==> src/rtl/serial_to_parallel_rx_if.sv <==
// Byte-side bundle between the phy_rx deserializer (master) and the layer-2 demux (slave).
// The serial line data_in travels with it so the whole datapath stays in one bundle.
interface serial_to_parallel_rx_if;
  logic       data_in;
  logic [7:0] data_000;
  logic       valid_000;
  logic       active;

  modport master (
    input  data_in,
    output data_000,
    output valid_000,
    output active
  );

  modport slave (
    output data_in,
    input  data_000,
    input  valid_000,
    input  active
  );
endinterface

==> src/rtl/serial_to_parallel_rx.sv <==
// Serial-to-byte deserializer for phy_rx: locks on the 0xBC comma, then emits aligned bytes.
// Optional loss-of-sync watchdog is compiled in when S2P_RESYNC_EN is defined.
module serial_to_parallel_rx #(
  parameter logic [7:0]  BC      = 8'hBC,
  parameter int unsigned BC_LOCK = 4
`ifdef S2P_RESYNC_EN
  ,
  parameter int unsigned WDOG_BYTES = 64
`endif
) (
  input  logic                   clk_16f,
  input  logic                   reset_L,
  serial_to_parallel_rx_if.master rx_if
);

  typedef enum logic [1:0] {
    SEARCH,
    ALIGN,
    ACTIVE
  } state_t;

  localparam logic [2:0] BC_LOCK_C = 3'(BC_LOCK);
`ifdef S2P_RESYNC_EN
  localparam logic [5:0] WDOG_LAST = 6'(WDOG_BYTES - 1);
`endif

  state_t     state;
  logic [6:0] sr;
  logic [2:0] bit_cnt;
  logic [2:0] bc_cnt;
  logic [7:0] cand;
  logic       boundary;
`ifdef S2P_RESYNC_EN
  logic [5:0] wdog;
`endif

  always_comb begin
    cand     = {sr, rx_if.data_in};
    boundary = (bit_cnt == 3'd7);
  end

  always_ff @(posedge clk_16f) begin
    if (!reset_L) begin
      state           <= SEARCH;
      sr              <= '0;
      bit_cnt         <= '0;
      bc_cnt          <= '0;
      rx_if.data_000  <= '0;
      rx_if.valid_000 <= 1'b0;
      rx_if.active    <= 1'b0;
`ifdef S2P_RESYNC_EN
      wdog            <= '0;
`endif
    end else begin
      sr      <= cand[6:0];
      bit_cnt <= bit_cnt + 3'd1;

      case (state)
        SEARCH: begin
          // A hit at any offset redefines the byte phase: the next boundary is 8 bits later.
          if (cand == BC) begin
            bit_cnt <= '0;
            bc_cnt  <= 3'd1;
            state   <= ALIGN;
          end
        end

        ALIGN: begin
          if (boundary) begin
            if (cand == BC) begin
              bc_cnt <= bc_cnt + 3'd1;
              if (bc_cnt + 3'd1 == BC_LOCK_C) begin
                state        <= ACTIVE;
                rx_if.active <= 1'b1;
`ifdef S2P_RESYNC_EN
                wdog         <= '0;
`endif
              end
            end else begin
              bc_cnt <= '0;
              state  <= SEARCH;
            end
          end
        end

        ACTIVE: begin
          if (boundary) begin
            rx_if.data_000  <= cand;
            rx_if.valid_000 <= (cand != BC);
`ifdef S2P_RESYNC_EN
            // Trip overrides the byte just captured so the demux sees idle on loss of sync.
            if (cand == BC) begin
              wdog <= '0;
            end else if (wdog == WDOG_LAST) begin
              wdog            <= '0;
              state           <= SEARCH;
              bc_cnt          <= '0;
              rx_if.data_000  <= '0;
              rx_if.valid_000 <= 1'b0;
              rx_if.active    <= 1'b0;
            end else begin
              wdog <= wdog + 6'd1;
            end
`endif
          end
        end

        default: begin
          state <= SEARCH;
        end
      endcase
    end
  end

endmodule

==> src/flat_wrapper.sv <==
// flat-port wrapper written by rule: the top's interface ports become plain ports
module serial_to_parallel_rx_flat 
#(
  parameter logic [7:0]  BC      = 8'hBC,
  parameter int unsigned BC_LOCK = 4

)
  (clk_16f, reset_L, rx_if_data_in, rx_if_data_000, rx_if_valid_000, rx_if_active);
  serial_to_parallel_rx_if rx_if_i ();
  input  logic clk_16f;
  input  logic reset_L;
  input wire logic [$bits(rx_if_i.data_in)-1:0] rx_if_data_in;
  output wire logic [$bits(rx_if_i.data_000)-1:0] rx_if_data_000;
  output wire logic [$bits(rx_if_i.valid_000)-1:0] rx_if_valid_000;
  output wire logic [$bits(rx_if_i.active)-1:0] rx_if_active;
  assign rx_if_i.data_in = rx_if_data_in;
  assign rx_if_data_000 = rx_if_i.data_000;
  assign rx_if_valid_000 = rx_if_i.valid_000;
  assign rx_if_active = rx_if_i.active;
  serial_to_parallel_rx #(.BC(BC), .BC_LOCK(BC_LOCK)) u_core (.clk_16f(clk_16f), .reset_L(reset_L), .rx_if(rx_if_i));
endmodule
==> config.mk <==
export PLATFORM = asap7
export DESIGN_NAME = serial_to_parallel_rx_flat
export DESIGN_NICKNAME = d
export VERILOG_FILES = /design/src/rtl/serial_to_parallel_rx_if.sv /design/src/rtl/serial_to_parallel_rx.sv /design/src/flat_wrapper.sv
export SDC_FILE = /design/constraint.sdc
export NUM_CORES = 1
export LEC_CHECK = 0
export BUFFER_PORTS_ARGS = -buffer_cell BUFx2_ASAP7_75t_R
export CAP_MARGIN = 20
export CORE_UTILIZATION = 40
export CORNER = TC
export CTS_CLUSTER_DIAMETER = 10
export CTS_CLUSTER_SIZE = 16
export DETAILED_ROUTE_END_ITERATION = 10
export HOLD_SLACK_MARGIN = 15.0
export PLACE_DENSITY_LB_ADDON = 0.2
export SLEW_MARGIN = 20
export SYNTH_ARGS = -nofsm -noshare
export SYNTH_HDL_FRONTEND = slang
export SYNTH_SLANG_ARGS = --single-unit
==> constraint.sdc <==
# times in ps, capacitances in fF
create_clock -name clk_16f -period 615 [get_ports clk_16f]
set_input_delay 123 -clock clk_16f [delete_from_list [all_inputs] [get_ports clk_16f]]
set_output_delay 123 -clock clk_16f [all_outputs]
set_load 5 [all_outputs]
==> flow_summary.ini, run 1 <==
[yosys]
synth_top_area_share_pct = 46.43
syn_area_um2 = 15.70
syn_inst = 116
avgSynthCellArea_um2 = 0.1354
synth_area_leaders = DFFHQNx1 (46%), OA211x2 (8.9%), AND2x2 (6.1%)
syn_nets = 119
ys.flop_type = DFFHQNx1
yosysSeqAreaShare_pct = 46.43
synth_top_area_cell = DFFHQNx1
ys_seq_elements = 25
synth_cell_types = 23
yosysWarnings = 1
synthArstFlopShare_pct = 0

[route]
wire_per_inst_um = 1.294
drc = 0
vias = 919
ant_nets = 0
vias_per_cell = 5.406
drt_wl_total_um = 220
drt_iter0_drc = 48
dr.pass1.iters = 2

[die]
start_util_pct = 42.57
num_rows = 22
ios = 13
die_w_um = 8.265
dieArea_um2 = 68.31
coreArea_um2 = 36.89
dieHeight_um = 8.265

[placed_design]
placed_cell_area_um2 = 17.20
gp_congestion = 0.4661
hpwl_um = 159.6
dpl.cell_count = 166
io_buffers = 12

[setup_path]
reg2regPathDepth = 3
crit_type = reg -> out
crit_fanout = 2
critPathCaptureType = output pin
arrival_ps = 148
cp-start-kind = flop
worstPathRequired_ps = 492

[cells_and_area]
design_area_um2 = 17.50
nets = 130
final_cell_mix = DFFHQNx1 (25), INVx1 (22), BUFx2 (16)
final_cells = 170
layout_commonest_cell = DFFHQNx1
area_growth_pct = 11.42
antennaDiodeCount = 0
drive_above_1_share_pct = 38.89

[run]
maxCapViolations = 0

[cts]
numClockSinks = 25
tritoncts = built
clk_latency_ps = 50
cts_buffer_depth = 2
cts_resized = 0
cts-root-buf = BUFx2
post-cts-setup-buffers = 0
cts_hold_buffers = 0
h-tree-depth = 1
numCtsBuffers = 3
path_clk_slew_ps = 42

[timing]
tightestPinTransition_ps = 138.8
fin_crit_sh_pct = 44.04
holdWs_ps = 65.81
fmax_mhz = 3692
finalSetupTns_ps = 0
setup_viol_count_final = 0
clock-skew-final_ps = 5.039
maxSlewHeadroom_pct = 56.61
layout_min_cycle_time_ps = 270.8
finalMaxSlewViolations = 0
rsz0062_at_grt = false
hold_violations = 0

[run_status]
status = finished clean

[pwr]
finalPower_uw = 73.36
p_per_area_mw_per_mm2 = 4193
leakage_uw = 0.01603
peakVddDrop_mv = 1.044

[grt]
grt_first_pass_wirelength_um = 383
track_usage_pct = 4.423
grt_max_degree = 26
globalRouteOverflowTotal = 0
grt_pass1_vias = 873

[worst_hold_path]
hold_depth = 2
worst_hold_path_type = reg -> reg
## synth_stat cells (2+ instances only)
cell,count
DFFHQNx1,25
INVx1,22
OA211x2,12
AND2x2,11
NAND2x1,10
AND3x1,8
BUFx2,3
BUFx6f,3
OA21x2,3
OR2x2,3
OR4x1,3
OR3x1,2
## final timing paths
path | start | to | slack, ps
setup / recovery | u_core.rx_if.active | rx_if_active | 344
hold / removal | u_core.rx_if.active | u_core.rx_if.active | 66
setup reg to reg | u_core.state[1] | u_core.rx_if.data_000[2] | 358
hold reg to reg | u_core.rx_if.active | u_core.rx_if.active | 66
## logic make-up after synthesis
| group | count (synthesis) | share of synthesized area, % |
|---|---|---|
| flops | 25 | 46.43 |
| compound gates | 21 | 16.06 |
| buf+inv | 28 | 10.31 |
| simple gates | 41 | 26.18 |
| xor+xnor | 1 | 1.021 |
## state kept, by name, summed over array words and instances, names as in the netlist
signal / cells
u_core.rx_if.active: 1
u_core.state: 2
u_core.bc_cnt: 3
u_core.sr: 7
u_core.rx_if.valid_000: 1
u_core.rx_if.data_000: 8
u_core.bit_cnt: 3
## per-layer routing
metal | global-route usage [%] | vias up | routed length (µm)
M4 | 1.597 | 8 | 18
M5 | 2.126 | 0 | 7
M7 | 0 | - | 0
M3 | 7.627 | 34 | 92
M2 | 10.47 | 479 | 102
M6 | 0 | 0 | 0
M1 | - | 398 | -
## through the flow
stage          setup WS (ps)  utilization, %
6_report               344.2           47.43
5_1_grt                334.9           47.43
4_1_cts                342.3           47.43
3_5_place_dp           331.3           46.64
3_3_place_gp           333.3           46.64
2_1_floorplan          357.3               -
## cell type report
type	instances	area [µm²]
Clock buffer	4	0.2916
Multi-Input combinational cell	63	6.794
Tap cell	44	1.283
Inverter	22	0.9623
Timing Repair Buffer	12	0.8748
Sequential cell	25	7.290
Fill cell	206	19.39
## where the power goes
group	switching [µW]	internal, µW	total, µW
logic	1.47	1.57	3.06
registers	1.01	48.5	49.5
clock network	14.1	6.67	20.8
total	16.6	56.7	73.4
## worst max-delay path: stages, from the launching register on
cell and delay (ps):
DFFHQNx1 56, INVx1 13, BUFx2 29
No activity file was read; power rests on OpenSTA's default activity.
==> run 2, diff against run 1 <==
--- a/config.mk
+++ b/config.mk
@@ -5,6 +5,7 @@
 export SDC_FILE = /design/constraint.sdc
 export NUM_CORES = 1
 export LEC_CHECK = 0
+export ABC_AREA = 1
 export BUFFER_PORTS_ARGS = -buffer_cell BUFx2_ASAP7_75t_R
 export CAP_MARGIN = 20
 export CORE_UTILIZATION = 40
==> constraint.sdc (replaced) <==
# times in ps, capacitances in fF
create_clock -name clk_16f -period 257 [get_ports clk_16f]
set_input_delay 51.4 -clock clk_16f [delete_from_list [all_inputs] [get_ports clk_16f]]
set_output_delay 51.4 -clock clk_16f [all_outputs]
set_load 5 [all_outputs]
==> flow_summary.ini, run 2 <==
[worst_hold_path]
worst_hold_path_type = in -> reg
hold_path_startpoint = rx_if_data_in

[setup_path]
critPathCaptureType = flop
critPathLaunch = u_core.sr[5]
reg2reg_from = u_core.sr[5]
arrival_ps = 257
worstPathRequired_ps = 292
cp-start-kind = flop
crit_fanout = 4
crit_type = reg -> reg

[cells_and_area]
largest_reg_flops = 8
design_area_um2 = 18.09
multi_input_area_um2 = 6.867
area_growth_pct = 18.64
nets = 136
final_cell_mix = DFFHQNx1 (25), INVx1 (20), NAND2x1 (18)
layout_commonest_cell = DFFHQNx1
n_fill_cell = 199
antennaDiodeCount = 0
drive_above_1_share_pct = 26.52
seq_area_um2 = 7.290
final_cells = 176
top_regs = u_core.rx_if.data_000 (8), u_core.sr (7)
largest-register = u_core.rx_if.data_000

[grt]
track_usage_pct = 4.464
globalRouteOverflowTotal = 0
grt_pass1_vias = 872
grt_max_degree = 18
grt_first_pass_wirelength_um = 376

[yosys]
yosysSeqAreaShare_pct = 47.80
avgSynthCellArea_um2 = 0.1326
synthArstFlopShare_pct = 0
ys.flop_type = DFFHQNx1
syn_area_um2 = 15.25
yosysWarnings = 1
ys_seq_elements = 25
synth_top_area_cell = DFFHQNx1
syn_inst = 115
synthTopCellsByCount = DFFHQNx1 (25), INVx1 (20), NAND2x1 (18)
synth_top_area_share_pct = 47.80
synth.most_common_cell = DFFHQNx1
syn_nets = 118
synth_area_leaders = DFFHQNx1 (48%), NAND2x1 (10%), NOR2x1 (8.6%)
synth_cell_types = 20

[die]
num_rows = 22
dieHeight_um = 8.174
ios = 13
coreArea_um2 = 36.25
dieArea_um2 = 66.81
die_w_um = 8.174
start_util_pct = 42.08

[timing]
clock-skew-final_ps = 4.975
finalMaxSlewViolations = 0
setup_viol_count_final = 0
hold_violations = 0
maxSlewHeadroom_pct = 66.34
tightestPinTransition_ps = 107.7
fmax_mhz = 4498
holdWs_ps = 32.54
layout_min_cycle_time_ps = 222.3
finalSetupTns_ps = 0
fin_crit_sh_pct = 86.50
rsz0062_at_grt = false

[placed_design]
io_buffers = 12
placed_cell_area_um2 = 17.36
dpl.cell_count = 171
gp_congestion = 0.4868
hpwl_um = 174.1

[cts]
numCtsBuffers = 3
clk_latency_ps = 51
tritoncts = built
cts-root-buf = BUFx2
cts_buffer_depth = 2
h-tree-depth = 1
cts_resized = 0
path_clk_slew_ps = 45
numClockSinks = 25

[route]
vias_per_cell = 5.188
wire_per_inst_um = 1.256
vias = 913
drt_wl_total_um = 221
drt_iter0_drc = 9
drc = 0
dr.pass1.iters = 2
ant_nets = 0

[pwr]
clkPwrFrac_pct = 40.7
peakVddDrop_mv = 4.107
p_seq_share_pct = 55.3
finalPower_uw = 213.5
p_int_uw = 170.8
leakage_uw = 0.01593
p_sw_share_pct = 20.00
p_per_area_mw_per_mm2 = 11800
power_frac_comb_pct = 4.1
netSwitchingPower_uw = 42.70

[run]
maxCapViolations = 0

[run_status]
status = finished clean
==> run 2: changes by cell type after synthesis, sizes merged, moves of 5 or more <==
cell | before | now
AND2 | 11 | 3
AND3 | 8 | 3
AOI21 | 1 | 6
NAND2 | 10 | 18
NOR2 | 1 | 16
==> run 2: logic make-up after synthesis <==
kind of cell / Yosys count / synth area share (%)
simple gates: 46 / 28.11
compound gates: 21 / 15.87
xor+xnor: 1 / 1.052
buf+inv: 22 / 7.170
flops: 25 / 47.80
==> run 2: per-stage QoR <==
step           worst slack (ps)  util [%]
3_5_place_dp              36.55     47.91
4_1_cts                   33.94     49.72
3_3_place_gp              38.23     47.91
6_report                  34.70     49.92
2_1_floorplan             39.59         -
5_1_grt                   23.07     49.92
==> run 2: power by group through the flow <==
stage / Clock, µW / Combinational [µW] / Sequential (µW)
after detailed placement: 0 / 8.49 / 123
after floorplan: 0 / 6.14 / 123
after CTS: 88.5 / 8.54 / 118
after global placement: 0 / 8.40 / 123
final: 86.8 / 8.70 / 118
after global routing: 91.7 / 9.15 / 118
==> run 2: metal layers <==
metal  part of all wire, %  vias to the layer above  track usage, %  wire, µm
M1                       -                      397               -         -
M2                      44                      466           10.08        98
M3                      44                       37           8.010        97
M4                     6.3                       13           1.672        14
M5                     5.0                        0           2.339        11
M6                       0                        0               0         0
M7                       0                        -               0         0
==> run 2: area by class of cell <==
type                            instances  share of cell area (%)
Sequential cell                        25                   40.29
Tap cell                               44                   7.091
Inverter                               20                   4.835
Multi-Input combinational cell         68                   37.95
Clock buffer                            4                   3.626
Timing Repair Buffer                   15                   6.205
==> run 2: final timing paths <==
check                             end  slack, ps  depth (start not counted)
hold reg to reg   u_core.rx_if.active         54                          1
setup / recovery     u_core.bc_cnt[2]         35                          6
setup reg to reg     u_core.bc_cnt[2]         35                          6
hold / removal           u_core.sr[0]         33                          3
==> run 2: worst max-delay path, cell delays in order (launching register included) <==
cell	delay (ps)
DFFHQNx1	75
AND2x2	32
NAND2x1	16
OAI21x1	21
NAND3x1	32
OAI21x1	17
AOI21x1	13
==> run 2: repair_timing <==
item                      in CTS  in global routing
setup buffers                  0                  0
hold endpoints to repair       0                  1
hold buffers                   0                  1
